[src/rtl/dmem_arbiter.sv]
// Round-robin arbiter sharing the unified memory data port among NUM_REQ LSUs.
// Granted IDs queue in an in-order FIFO so each memory response returns to its issuer.
module dmem_arbiter #(
    parameter int NUM_REQ         = 4,
    parameter int MAX_OUTSTANDING = 2,
    // Widths mirror pkg_opengpu ADDR_WIDTH / DATA_WIDTH.
    parameter int ADDR_WIDTH      = 32,
    parameter int DATA_WIDTH      = 32
) (
    input  logic                                 clk,
    input  logic                                 rst_n,
    input  logic [NUM_REQ-1:0]                   req_valid,
    output logic [NUM_REQ-1:0]                   req_ready,
    input  logic [NUM_REQ-1:0]                   req_we,
    input  logic [NUM_REQ*ADDR_WIDTH-1:0]        req_addr,
    input  logic [NUM_REQ*DATA_WIDTH-1:0]        req_wdata,
    input  logic [NUM_REQ*4-1:0]                 req_be,
    output logic [NUM_REQ-1:0]                   rsp_valid,
    output logic [DATA_WIDTH-1:0]                rsp_rdata,
    output logic                                 dmem_req,
    output logic                                 dmem_we,
    output logic [ADDR_WIDTH-1:0]                dmem_addr,
    output logic [DATA_WIDTH-1:0]                dmem_wdata,
    output logic [3:0]                           dmem_be,
    input  logic [DATA_WIDTH-1:0]                dmem_rdata,
    input  logic                                 dmem_valid,
    output logic [$clog2(MAX_OUTSTANDING+1)-1:0] outstanding,
    output logic                                 err_unexpected_rsp
);

    localparam int ID_W  = (NUM_REQ > 1) ? $clog2(NUM_REQ) : 1;
    localparam int PTR_W = (MAX_OUTSTANDING > 1) ? $clog2(MAX_OUTSTANDING) : 1;
    localparam int CNT_W = $clog2(MAX_OUTSTANDING + 1);

    localparam logic [CNT_W-1:0] CNT_MAX  = CNT_W'(MAX_OUTSTANDING);
    localparam logic [PTR_W-1:0] PTR_LAST = PTR_W'(MAX_OUTSTANDING - 1);
    localparam logic [ID_W-1:0]  ID_LAST  = ID_W'(NUM_REQ - 1);

    logic [ID_W-1:0]  rr_ptr;
    logic [ID_W-1:0]  winner;
    logic [ID_W-1:0]  head_id;
    logic             found;
    logic             pop;
    logic             push;
    logic             can_issue;
    logic [ID_W-1:0]  id_fifo [MAX_OUTSTANDING];
    logic [PTR_W-1:0] wr_ptr;
    logic [PTR_W-1:0] rd_ptr;
    logic [CNT_W-1:0] count;
    logic             err;

    // First valid requester scanning upward from rr_ptr, wrapping at NUM_REQ.
    always_comb begin
        int unsigned idx;
        logic [ID_W-1:0] cand;
        idx    = 0;
        cand   = '0;
        found  = 1'b0;
        winner = '0;
        for (int unsigned i = 0; i < NUM_REQ; i++) begin
            idx = 32'(rr_ptr) + i;
            if (idx >= NUM_REQ) begin
                idx = idx - NUM_REQ;
            end
            cand = ID_W'(idx);
            if (!found && req_valid[cand]) begin
                found  = 1'b1;
                winner = cand;
            end
        end
    end

    assign head_id = id_fifo[rd_ptr];

    always_comb begin
        pop       = rst_n && dmem_valid && (count != '0);
        can_issue = (count < CNT_MAX) || pop;
        push      = rst_n && can_issue && found;

        req_ready  = '0;
        dmem_req   = 1'b0;
        dmem_we    = 1'b0;
        dmem_addr  = '0;
        dmem_wdata = '0;
        dmem_be    = '0;
        if (push) begin
            req_ready[winner] = 1'b1;
            dmem_req          = 1'b1;
            dmem_we           = req_we[winner];
            dmem_addr         = req_addr[32'(winner)*ADDR_WIDTH +: ADDR_WIDTH];
            dmem_wdata        = req_wdata[32'(winner)*DATA_WIDTH +: DATA_WIDTH];
            dmem_be           = req_be[32'(winner)*4 +: 4];
        end

        rsp_valid = '0;
        rsp_rdata = '0;
        if (pop) begin
            rsp_valid[head_id] = 1'b1;
            rsp_rdata          = dmem_rdata;
        end
    end

    always_ff @(posedge clk or negedge rst_n) begin
        if (!rst_n) begin
            rr_ptr <= '0;
            wr_ptr <= '0;
            rd_ptr <= '0;
            count  <= '0;
            err    <= 1'b0;
            for (int unsigned i = 0; i < MAX_OUTSTANDING; i++) begin
                id_fifo[i] <= '0;
            end
        end else begin
            if (push) begin
                id_fifo[wr_ptr] <= winner;
                wr_ptr          <= (wr_ptr == PTR_LAST) ? '0 : wr_ptr + 1'b1;
                rr_ptr          <= (winner == ID_LAST) ? '0 : winner + 1'b1;
            end
            if (pop) begin
                rd_ptr <= (rd_ptr == PTR_LAST) ? '0 : rd_ptr + 1'b1;
            end
            case ({push, pop})
                2'b10:   count <= count + 1'b1;
                2'b01:   count <= count - 1'b1;
                default: count <= count;
            endcase
            // A response with nothing outstanding can never be routed; latch it.
            if (dmem_valid && (count == '0)) begin
                err <= 1'b1;
            end
        end
    end

    assign outstanding        = count;
    assign err_unexpected_rsp = err;

endmodule

[config.mk]
export PLATFORM = ihp-sg13g2
export DESIGN_NAME = dmem_arbiter
export DESIGN_NICKNAME = d
export VERILOG_FILES = /design/src/rtl/dmem_arbiter.sv
export SDC_FILE = /design/constraint.sdc
export NUM_CORES = 1
export LEC_CHECK = 0
export BUFFER_PORTS_ARGS = -buffer_cell sg13g2_buf_2
export CAP_MARGIN = 20
export CORE_UTILIZATION = 30
export CTS_CLUSTER_DIAMETER = 80
export DETAILED_ROUTE_END_ITERATION = 6
export GPL_TIMING_DRIVEN = 0
export PLACE_DENSITY = 0.63
export SLEW_MARGIN = 20
export SYNTH_ARGS = -nofsm -noshare
export SYNTH_HDL_FRONTEND = slang
export SYNTH_SLANG_ARGS = --single-unit
[constraint.sdc]
create_clock -name clk -period 1 [get_ports clk]
set_input_delay 0.1 -clock clk [delete_from_list [all_inputs] [get_ports clk]]
set_output_delay 0.1 -clock clk [all_outputs]
set_load 0.05 [all_outputs]
Yosys cells after proc, flatten, opt, wreduce, memory -nomap -nowiden
Cells that the tools add are included.
{"block": "word_totals", "regBits": 11, "inputBits": 315, "elab_cells": 105}
{"block": "op_classes", "order_cmp": 16, "n_mux": 44, "n_addsub": 12, "bitwise": 2, "shifts": 3, "n_reduce_logical": 18, "eq_ne": 3}
{"operator": "variable part select 128 x 8 -> 32 bit", "count": 2}
{"operator": "2-to-1 mux 32 bit", "count": 3}
{"operator": "2-to-1 mux 2 bit", "count": 13}
{"operator": "< comparator 2 x 3 -> 1 bit (second input constant)", "count": 6}
{"operator": "variable part select 16 x 5 -> 4 bit", "count": 1}
{"operator": "2-to-1 mux 1 bit", "count": 15}
{"operator": "2-to-1 mux 4 bit", "count": 3}
{"operator": "logical AND 1 bit", "count": 11}
{"operator": "binary-select mux 1 bit (select 2 bit)", "count": 5}
{"operator": "subtractor 2 x 1 -> 2 bit (second input constant)", "count": 5}
{"operator": ">= comparator 3 bit (second input constant)", "count": 3}
{"operator": "adder 2 x 2 -> 3 bit (second input constant)", "count": 2}
{"operator": "adder 2 x 1 -> 2 bit (second input constant)", "count": 2}
{"operator": "bitwise mux 4 bit", "count": 1}
{"operator": "demux 1 bit (select 2 bit)", "count": 2}
{"operator": "== test 2 bit (second input constant)", "count": 2}
{"operator": ">= comparator 2 x 1 -> 1 bit (second input constant)", "count": 2}
{"operator": ">= comparator 2 bit (second input constant)", "count": 2}
{"operator": "inverter 1 -> 2 bit", "count": 2}
{"operator": "one-hot mux 2 bit (2 select lines)", "count": 1}
{"operator": "nonzero test 2 bit", "count": 2}
{"operator": "adder 2 x 1 -> 3 bit (second input constant)", "count": 1}
{"operator": ">= comparator 2 x 3 -> 1 bit (second input constant)", "count": 1}
{"operator": "zero test 1 bit", "count": 3}
{"operator": "7 further kinds", "count": 8}

Longest topological paths before layout
Gate-level depths: netlist (run 1).
{"block": "logic_depth", "ltp_word": 19, "ltp_mapped": 10}

Least setup slack after synthesis (run 1)
OpenSTA, ideal clock, no wires.
{"block": "synth_timing", "path_type": "register to output", "start": "register count[1] (netlist: outstanding[1])", "end": "output dmem_addr[11]", "required_time_ns": 0.900, "n_path_buf": 4, "slack_ns": -0.485, "stages_incl_launch_ff": 10, "arrival_ns": 1.385, "cell_sequence": "dfrbpq_1 -> nand2b_1 -> nand3_1 -> buf_8 -> inv_8 -> buf_16 -> buf_16 -> buf_4 -> nand4_1 -> nand4_1"}
{"block": "synth_via", "elab_chain_len": 6, "word_cells_on_any_way": 7}
{"item": "start: declaration", "line": "49", "text": "logic [CNT_W-1:0] count;"}
{"item": "start signal: assignment", "line": "123", "text": "2'b10: count <= count + 1'b1;"}
{"item": "start signal: assignment", "line": "124", "text": "2'b01: count <= count - 1'b1;"}
{"item": "start signal: assignment", "line": "125", "text": "default: count <= count;"}
{"item": "branches (longest 2 deep; another with < comparator 2 bit)"}
{"item": "logical OR 1 bit (*)", "line": "77", "text": "can_issue = (count < CNT_MAX) || pop;"}
{"item": "logical AND 1 bit (*) (2 in series)", "line": "78", "text": "push = rst_n && can_issue && found;"}
{"item": "2-to-1 mux 32 bit (*)", "line": "86", "text": "if (push) begin"}
{"item": "end: declaration", "line": "22", "text": "output logic [ADDR_WIDTH-1:0] dmem_addr,"}
Every way passes the cells marked *.

Worst setup path in the final report (run 1)
{"block": "layout_timing", "start": "register rr_ptr[1]", "end": "output dmem_wdata[4]"}
{"block": "layout_via", "elab_chain_len": 16, "word_cells_on_any_way": 40}
{"item": "start: declaration", "line": "39", "text": "logic [ID_W-1:0] rr_ptr;"}
{"item": "start signal: assignment", "line": "117", "text": "rr_ptr <= (winner == ID_LAST) ? '0 : winner + 1'b1;"}
{"item": "branches (longest 15 deep; another with adder 2 x 1 -> 3 bit)"}
{"item": "2-to-1 mux 32 bit (*)", "line": "86"}
{"item": "end: declaration", "line": "23", "text": "output logic [DATA_WIDTH-1:0] dmem_wdata,"}
Every way passes the cells marked *. The select of a mux whose other input is x is not followed.

==> run_results.csv, run 1 <==
group,metric,value,unit
floorplan,rows,39,
grt,grt_pass1_wl,57900,microns
finish,drive_gt1_share,60.4,%
worst_setup_path,cp_cell_sequence,"nand2b_1, nand3_1, or2_2, buf_8, buf_16, buf_16, buf_2, nand4_1, nand4_1, buf_4",
synth,synthTopCellsByArea,"nand4_1, buf_16, dfrbpq_1, buf_4, buf_2",
worst_setup_path,end_kind,"output port",
timing,drv_fanout,0,
clocking,cts_tree,"built",
timing,fin_crit,1.59,ns
power,p_int,6960,uW
timing,finalWorstSetupSlack,-0.590,ns
synth,yosys.area_share.xor_xnor,0.840,%
synth,yosys_register_bits,11,
timing,report.final.slew_viol_count,0,
drt,wire_per_inst,37.1,microns
drt,drtPass1Iterations,5,
clocking,cts_root_buffer,"buf_8",
synth,syn_area_per_cell,12.5,sq um
synth,synthCells,555,
timing,clock-skew-final,0.00303,ns
worst_setup_path,critPathKind,"flop to output port",
worst_setup_path,required,0.90,ns
clocking,cts_buffers,3,
worst_setup_path,start_kind,"flop",
finish,stdcell_count,1113,
timing,rsz0062_at_grt,"yes",
floorplan,core,22300,sq um
worst_setup_path,cpPeakStageDelay,0.21,ns
timing,fmax,629,MHz
grt,overflow,0,
synth,synth_simple_gate_area_share,63.5,%
clocking,path_clk_slew,0.03,ns
min_path,hp-class,"primary input to flop",
synth,synthMuxAreaShare,1.31,%
synth,ys.warnings.count,1,
grt,grt_pass1_vias,7414,
placed_design,place_area,11700,sq um
synth,yosysTopAreaCellShare,54.3,%
clocking,clk_path_buf_depth,2,
placed_design,place_hpwl,32500,microns
drt,route.detailed.drc,0,
finish,antenna_cells,0,
power,power_frac_comb,88.8,%
timing,hold_ws,0.188,ns
drt,ant_nets,0,
placed_design,post-place-ws,-1.58,ns
floorplan,die_w,187,microns
grt,global_route.usage.total,14.7,%
timing,hold_viol_final,0,
drt,dr_wl_metal3,18800,microns
drt,drtIter0Drc,543,
outcome,violations,"negative setup slack",
worst_setup_path,cp_top_family,"simple AND/OR/NAND/NOR gates",
finish,fin_util,71.6,%
grt,antenna_found_initial,0,
floorplan,ios,428,
drt,wl_metal4,2810,microns
drt,via_per_inst,6.80,
grt,grt_start_max_net_pins,9,
power,vdd_ir_drop_max,18.2,mV
drt,metal2_length,19300,microns
synth,synth_comb_area_leader,"simple AND/OR/NAND/NOR gates",
clocking,cts_sinks,11,
clocking,clkLatencyLatePin,0.13,ns
power,swShare,41.4,%
synth,synth_cell_type_count,27,
worst_setup_path,crit_buf_inv,5,
clocking,htree_levels,1,
placed_design,place_inst,1080,
placed_design,numPortBuffers,427,
power,power.share.sequential,8.3,%
outcome,status,"finished with violations",
timing,finalCritPeriodShare,159,%
synth,yosys.area.top_type,"nand4_1",
synth,syn_nets,870,
worst_setup_path,cp_slowest_cell,"dfrbpq_2",
synth,synth-compound-area-share,1.99,%
finish,nNetsFinal,1429,
flow_run,max_cap_viol_count,0,
synth,yosysSeqAreaShare,7.79,%
floorplan,nWellTaps,0,
drt,wirelength,41300,microns
power,pwr-share-clk,3.0,%
synth,netlist_area,6910,sq um
drt,vias,7565,
synth,yosysMostFrequentCell,"nand4_1",
power,cellLeakagePower,0.638,uW
finish,area_growth,131,%
placed_design,gp_congestion,0.640,
worst_setup_path,arrival,1.49,ns
timing,worst_pin_slew,0.194,ns
synth,synthFlopType,"dfrbpq_1",
power,p_per_area,745,nW/um^2
worst_setup_path,critPathMaxFanout,8,
synth,synth_common_cells,"nand4_1, buf_2, and2_1, buf_4, buf_16",
floorplan,die_h,187,microns
timing,slew-limit-headroom,92.3,%
power,p_switching,4920,uW
floorplan,initial_utilization,31.0,%
finish,fin_area,16000,sq um
timing,setup_viol,110,
floorplan,fp.dieArea,34900,sq um
logic make-up after synthesis:
family / count (synthesis)
buffers and inverters: 106
AND/OR/NAND/NOR: 416
multiplexers: 5
flip-flops: 11
XOR/XNOR: 4
AO/OA/AOI/OAI: 13
area by class of cell:
type | count | area, sq um
multi-input cells | 438 | 4770
fillers | 1007 | 6340
clock buffers | 3 | 70.8
repair buffers | 558 | 8000
flip-flops and latches | 11 | 546
clock inverters | 1 | 5.44
plain buffers | 97 | 2520
inverters | 5 | 39.9
sequential cells by signal, summed over array words and instances (netlist names):
name and count:
rr_ptr 2, err_unexpected_rsp 1, wr_ptr 1, outstanding 2
id_fifo 4, rd_ptr 1
timing repair:
item | CTS | global route
setup buffers | 25 | 9
endpoints found under the setup margin | 117 | 117
gates resized for setup | 451 | 47
endpoints found under the hold margin | 0 | 0
pin swaps | 157 | 106
hold buffers | 0 | 0
worst paths after layout:
path                                                 from                              to  slack (ns)  cells past startpoint
setup / recovery                    rr_ptr[1]$_DFFE_PN0P_                   dmem_wdata[4]       -0.59                     10
hold / removal                                 dmem_valid  err_unexpected_rsp$_DFFE_PN0P_        0.19                      2
setup reg to reg                    rr_ptr[1]$_DFFE_PN0P_          id_fifo[2]$_DFFE_PN0P_       -0.27                     10
hold reg to reg            err_unexpected_rsp$_DFFE_PN0P_  err_unexpected_rsp$_DFFE_PN0P_        0.29                      1
max in group asynchronous                           rst_n          id_fifo[3]$_DFFE_PN0P_        0.62                      2
min in group asynchronous                           rst_n      outstanding[0]$_DFFE_PN0P_        0.28                      2
power by group through the flow:
stage / Combinational [uW] / Clock [uW] / Sequential [uW]
after floorplan: 3940 / 0 / 1010
after detailed placement: 6320 / 0 / 970
after CTS: 9860 / 348 / 959
final: 10500 / 352 / 982
after global routing: 10900 / 362 / 998
after global placement: 5870 / 0 / 966
metal layers:
| layer | up-vias | global-route usage [%] | part of all wire, % |
|---|---|---|---|
| Metal5 | - | 0.338 | 0.94 |
| Metal4 | 36 | 0.783 | 6.8 |
| Metal3 | 465 | 23.5 | 45 |
| Metal2 | 3624 | 35.2 | 47 |
| Metal1 | 3440 | - | - |
cells in the final DEF (no fill, tap or decap), types with 6 or more instances in the layout:
| master | count |
|---|---|
| nand4_1 | 345 |
| o21ai_1 | 6 |
| and2_1 | 11 |
| and2_2 | 23 |
| buf_8 | 90 |
| buf_2 | 360 |
| buf_16 | 78 |
| nor2_2 | 7 |
| buf_1 | 31 |
| buf_4 | 99 |
| dfrbpq_1 | 7 |
stage by stage:
step	total power (uW)	setup TNS [ns]
finish	11900	-40.68
CTS	11200	-42.28
detailed placement	7290	-129.83
global placement	6840	-37.24
floorplan	4940	-29.24
global route	12300	-48.78
No activity file was read; power rests on OpenSTA's default activity.
==> run 2, diff against run 1 <==
--- a/config.mk
+++ b/config.mk
@@ -5,13 +5,15 @@
 export SDC_FILE = /design/constraint.sdc
 export NUM_CORES = 1
 export LEC_CHECK = 0
-export BUFFER_PORTS_ARGS = -buffer_cell sg13g2_buf_2
 export CAP_MARGIN = 20
+export CORE_MARGIN = 20
 export CORE_UTILIZATION = 30
+export CTS_BUF_LIST = sg13g2_buf_16
 export CTS_CLUSTER_DIAMETER = 80
 export DETAILED_ROUTE_END_ITERATION = 6
+export DONT_BUFFER_PORTS = 1
 export GPL_TIMING_DRIVEN = 0
-export PLACE_DENSITY = 0.63
+export PLACE_DENSITY = 0.4
 export SLEW_MARGIN = 20
 export SYNTH_ARGS = -nofsm -noshare
 export SYNTH_HDL_FRONTEND = slang
==> run 2 against run 1 <==
- the run still ends with negative setup slack unresolved
- sequential share of layout area increased by 1.7 points
- worst setup slack lost 0.21 ns
- clock skew decreased by 0.0021 ns
- power down 17%
- clock power is 65% higher
- global-route usage fell by 1.8 points
- critical path type unchanged
- critical endpoint is now dmem_addr[9]
==> run_results.csv, run 2 (synthesis results as in run 1) <==
group,metric,value,unit
worst_setup_path,start_kind,"flop",
timing,rsz0062_at_grt,"yes",
finish,drive_gt1_share,38.5,%
grt,grt_start_max_net_pins,15,
clocking,cts_root_buffer,"buf_16",
grt,use_metal4,0.588,%
grt,metal3_usage,20.1,%
timing,finalCritPeriodShare,180,%
grt,grt_pass1_vias,5563,
floorplan,initial_utilization,31.0,%
floorplan,ios,428,
drt,ant_nets,0,
placed_design,place_area,7800,sq um
timing,setup_viol,117,
grt,grt_pass1_wl,51300,microns
power,power_frac_comb,83.5,%
drt,drtIter0Drc,508,
timing,worst_pin_slew,0.736,ns
drt,drtPass1Iterations,5,
drt,wire_per_inst,54.9,microns
power,total_power,9900,uW
clocking,cts_buffers,3,
worst_setup_path,arrival,1.70,ns
worst_setup_path,critPathMaxFanout,8,
timing,report.final.slew_viol_count,0,
finish,fin_util,48.1,%
clocking,path_clk_slew,0.02,ns
power,p_switching,4520,uW
timing,fin_tns_setup,-62.80,ns
clocking,cts_hold_buf,0,
clocking,cts_sinks,11,
floorplan,rows,39,
worst_setup_path,r2r-end,"id_fifo[0]$_DFFE_PN0P_",
power,swShare,45.6,%
drt,metal2_length,17700,microns
drt,route.detailed.drc,0,
timing,fmax,556,MHz
worst_setup_path,cpPeakStageDelay,0.56,ns
placed_design,place_hpwl,32600,microns
clocking,htree_levels,1,
timing,slew-limit-headroom,70.7,%
timing,drv_fanout,0,
worst_setup_path,r2r-start,"rr_ptr[1]$_DFFE_PN0P_",
worst_setup_path,crit_path_frequent_cell,"buf_16",
floorplan,nWellTaps,0,
worst_setup_path,cp_num_cells,11,
power,p_int,5380,uW
drt,vias,6143,
timing,fin_crit,1.80,ns
power,cellLeakagePower,0.856,uW
drt,dr_wl_metal3,17500,microns
clocking,clkLatencyLatePin,0.12,ns
power,power.share.sequential,10.7,%
power,pwr-share-clk,5.9,%
timing,hold_ws,0.0775,ns
floorplan,die_w,192,microns
min_path,hp-class,"primary input to async pin",
drt,wirelength,38200,microns
placed_design,numPortBuffers,0,
grt,global_route.usage.total,12.8,%
finish,final_common_cell,"nand4_1",
drt,wl_metal4,2890,microns
worst_setup_path,reg2reg_slack,-0.34,ns
worst_setup_path,end_kind,"output port",
finish,fin_area,10700,sq um
outcome,violations,"negative setup slack",
finish,regMostFlops,"id_fifo",
finish,largest_register_ffs,4,
power,vdd_ir_drop_max,14.0,mV
floorplan,fp.dieArea,36800,sq um
grt,antenna_found_initial,0,
floorplan,die_h,192,microns
grt,use_metal2,32.0,%
floorplan,core,22300,sq um
worst_setup_path,crit_buf_inv,6,
worst_setup_path,required,0.90,ns
clocking,cts_tree,"built",
timing,clock-skew-final,0.000976,ns
finish,most-common-layout-cells,"nand4_1, buf_16, buf_2",
worst_setup_path,reg2reg_depth,12,
grt,overflow,0,
clocking,clk_path_buf_depth,2,
worst_setup_path,cp_slowest_cell,"nand4_1",
timing,hold_viol_final,0,
drt,via_per_inst,8.83,
flow_run,max_cap_viol_count,0,
grt,gr-max-usage-layer,"Metal2",
finish,area_growth,54.9,%
finish,antenna_cells,0,
worst_setup_path,critPathKind,"flop to output port",
timing,finalWorstSetupSlack,-0.800,ns
placed_design,gp_congestion,0.670,
worst_setup_path,cp_cell_sequence,"buf_1, nand2b_1, a21o_1, and3_2, buf_16, buf_16, buf_16, buf_16, buf_16, nand4_1, nand4_1",
finish,nNetsFinal,1012,
worst_setup_path,cp_top_family,"simple AND/OR/NAND/NOR gates",
worst_setup_path,critPathLaunch,"rr_ptr[1]$_DFFE_PN0P_",
outcome,status,"finished with violations",
power,p_per_area,924,nW/um^2
-- run 2: how the worst max path moves through the flow --
stage	endpoint	slack (ns)
6_report	dmem_addr[9]	-0.80
3_5_place_dp	dmem_addr[15]	-1.65
3_3_place_gp	dmem_addr[10]	-0.70
5_1_grt	dmem_be[3]	-0.89
2_1_floorplan	dmem_addr[0]	-0.42
4_1_cts	dmem_addr[15]	-0.82
-- run 2: what timing repair did --
item,CTS,global route
endpoints found under the setup margin,117,118
setup buffers,34,15
pin swaps,111,87
resized for setup,281,62
-- run 2: cell type report --
type / count / area, sq um
fillers: 1329 / 11600
plain buffers: 93 / 2030
clock buffers: 3 / 136
repair buffers: 145 / 3170
clock inverters: 1 / 5.44
multi-input cells: 438 / 4790
flip-flops and latches: 11 / 546
inverters: 5 / 39.9
-- run 2: power by group through the flow --
stage / logic, uW / registers, uW / clock network [uW]
6_report: 8260 / 1060 / 580
5_1_grt: 8610 / 1080 / 601
4_1_cts: 7750 / 1060 / 588
3_5_place_dp: 5470 / 1050 / 0
3_3_place_gp: 4980 / 1050 / 0
2_1_floorplan: 3940 / 1010 / 0
-- run 2: worst reg2reg max path: stages (launching register included) --
cell	delay, ns
dfrbpq_2	0.21
buf_1	0.08
nand2b_1	0.05
a21o_1	0.12
and3_2	0.11
buf_16	0.09
buf_16	0.08
buf_16	0.09
buf_16	0.08
buf_16	0.07
buf_16	0.07
buf_16	0.07
mux2_1	0.10
-- run 2: through the flow --
| stage | setup slack, ns | instances |
|---|---|---|
| global placement | -0.695 | 555 |
| CTS | -0.823 | 683 |
| floorplan | -0.417 | 555 |
| global route | -0.891 | 696 |
| finish | -0.800 | 696 |
| detailed placement | -1.65 | 649 |
-- run 2: layer usage --
| metal | up-vias | share of wire, % |
|---|---|---|
| Metal3 | 498 | 46 |
| Metal4 | 9 | 7.6 |
| Metal5 | - | 0.18 |
| Metal1 | 2601 | - |
| Metal2 | 3035 | 46 |
==> run 3, diff against run 2 <==
--- a/config.mk
+++ b/config.mk
@@ -6,14 +6,15 @@
 export NUM_CORES = 1
 export LEC_CHECK = 0
 export CAP_MARGIN = 20
-export CORE_MARGIN = 20
-export CORE_UTILIZATION = 30
+export CORE_MARGIN = 24
+export CORE_UTILIZATION = 36
 export CTS_BUF_LIST = sg13g2_buf_16
 export CTS_CLUSTER_DIAMETER = 80
 export DETAILED_ROUTE_END_ITERATION = 6
 export DONT_BUFFER_PORTS = 1
 export GPL_TIMING_DRIVEN = 0
-export PLACE_DENSITY = 0.4
+export MAX_ROUTING_LAYER = Metal4
+export PLACE_DENSITY = 0.47
 export SLEW_MARGIN = 20
 export SYNTH_ARGS = -nofsm -noshare
 export SYNTH_HDL_FRONTEND = slang
==> run 3 against run 2 <==
- the flow still finishes with violations (negative setup slack)
- register-to-register slack better by 0.02 ns
- critical path depth down 1
- via count down 2.0%
- hold slack about the same
- power down 0.52%
- core utilization up 9.8 points
- flip-flop and latch count unchanged
- clock power down 0.9%
- maximum frequency down 0.59%
- clock skew down 0.00072 ns
- final area up 1.7%
- critical endpoint is now dmem_addr[8]
- highest routed layer is now Metal4
==> run_results.csv, run 3 (synthesis results as in run 1) <==
group,metric,value,unit
finish,fill_cells,1000,
clocking,clk_path_buf_depth,2,
drt,ant_nets,0,
finish,regArea,546,sq um
clocking,cts_tree,"built",
finish,regMostFlops,"id_fifo",
placed_design,place_inst,648,
drt,drtIter0Drc,779,
floorplan,die_w,187,microns
drt,vias,6018,
grt,overflow,0,
finish,drive_gt1_share,37.5,%
power,cellLeakagePower,0.641,uW
outcome,status,"finished with violations",
timing,fin_crit,1.81,ns
clocking,cts_hold_buf,0,
flow_run,max_cap_viol_count,0,
timing,drv_fanout,0,
finish,nNetsFinal,1007,
floorplan,ios,428,
clocking,cts_root_buffer,"buf_16",
timing,finalCritPeriodShare,181,%
finish,largest_register_ffs,4,
floorplan,die_h,187,microns
timing,slew-limit-headroom,70.6,%
drt,via_per_inst,8.71,
finish,stdcell_count,691,
timing,hold_viol_final,0,
drt,wire_per_inst,53.9,microns
placed_design,numPortBuffers,0,
finish,final_common_cell,"nand4_1",
grt,grt_pass1_wl,49600,microns
worst_setup_path,cp_cell_sequence,"or2_1, a21o_1, nand3_1, buf_4, buf_8, buf_8, buf_2, buf_4, nand4_1, nand4_1",
floorplan,fp.dieArea,34800,sq um
drt,drtPass1Iterations,5,
outcome,violations,"negative setup slack",
finish,area_growth,57.5,%
clocking,clkLatencyLatePin,0.12,ns
timing,setup_viol,115,
worst_setup_path,arrival,1.71,ns
finish,multiInputGateArea,4790,sq um
floorplan,nWellTaps,0,
timing,worst_pin_slew,0.738,ns
worst_setup_path,critPathKind,"flop to output port",
floorplan,core,18800,sq um
grt,grt_pass1_vias,5576,
power,p_per_area,905,nW/um^2
timing,report.final.slew_viol_count,0,
clocking,path_clk_slew,0.02,ns
grt,global_route.usage.total,18.1,%
drt,route.detailed.drc,0,
min_path,hp-class,"primary input to async pin",
finish,most-common-layout-cells,"nand4_1, buf_16, buf_2",
drt,wirelength,37300,microns
grt,antenna_found_initial,0,
clocking,cts_sinks,11,
power,total_power,9850,uW
power,vdd_ir_drop_max,12.9,mV
worst_setup_path,required,0.90,ns
worst_setup_path,end_kind,"output port",
clocking,htree_levels,1,
worst_setup_path,cpPeakStageDelay,0.58,ns
grt,grt_start_max_net_pins,15,
timing,finalWorstSetupSlack,-0.811,ns
clocking,cts_buffers,3,
timing,clock-skew-final,0.000259,ns
floorplan,initial_utilization,36.8,%
timing,rsz0062_at_grt,"yes",
worst_setup_path,critPathMaxFanout,8,
floorplan,rows,36,
worst_setup_path,cp_top_family,"simple AND/OR/NAND/NOR gates",
timing,fmax,552,MHz
placed_design,gp_congestion,0.883,
placed_design,place_hpwl,31500,microns
worst_setup_path,start_kind,"flop",
worst_setup_path,crit_buf_inv,5,
finish,antenna_cells,0,
worst_setup_path,cp_slowest_cell,"nand4_1",
run 3: what timing repair did:
item | in CTS | in global routing
pin swaps | 135 | 122
setup endpoints to repair | 117 | 118
gates resized for setup | 249 | 91
setup buffers | 26 | 15
run 3: worst paths after layout:
| path | start | to | slack, ns | depth (start not counted) |
|---|---|---|---|---|
| min in group clk | dmem_valid | err_unexpected_rsp$_DFFE_PN0P_ | 0.10 | 1 |
| setup / recovery | rr_ptr[0]$_DFFE_PN0P_ | dmem_addr[8] | -0.81 | 10 |
| max in group asynchronous | rst_n | rd_ptr$_DFFE_PN0P_ | 0.90 | 0 |
| setup reg to reg | rr_ptr[0]$_DFFE_PN0P_ | id_fifo[2]$_DFFE_PN0P_ | -0.32 | 11 |
| hold / removal | rst_n | rr_ptr[0]$_DFFE_PN0P_ | 0.08 | 0 |
| hold reg to reg | wr_ptr$_DFFE_PN0P_ | wr_ptr$_DFFE_PN0P_ | 0.31 | 1 |
run 3: final cells by class:
type	instances	area share, %
plain buffers	96	20.8
multi-input cells	438	44.0
inverters	5	0.367
clock inverters	1	0.0500
clock buffers	3	1.25
repair buffers	137	28.5
flip-flops and latches	11	5.02
run 3: report_power, final:
group          internal (uW)  total, uW  switching (uW)
Clock                    439        575             136
Sequential               862       1070             206
Combinational           4080       8210            4120
Total                   5390       9850            4460
run 3: per-stage QoR:
step                      TNS (ns)  setup slack (ns)  area [sq um]  hold WS (ns)  util, %
after detailed placement   -121.57             -1.61          7790         0.205     41.4
after global placement      -46.47            -0.693          7120         0.207     37.8
after CTS                   -65.33            -0.840          9750        0.0766     51.8
final                       -64.95            -0.811         10900        0.0777     57.9
after global routing        -76.24            -0.921         10900        0.0803     57.9
after floorplan             -29.24            -0.417          7120         0.197        -
run 3: routing by layer:
metal	part of all wire (%)	wire length [microns]	up-vias	global-route usage [%]
Metal5	0	0	-	-
Metal4	7.6	2840	0	0.457
Metal3	47	17600	522	21.5
Metal2	45	16800	2911	31.4
Metal1	-	-	2585	-
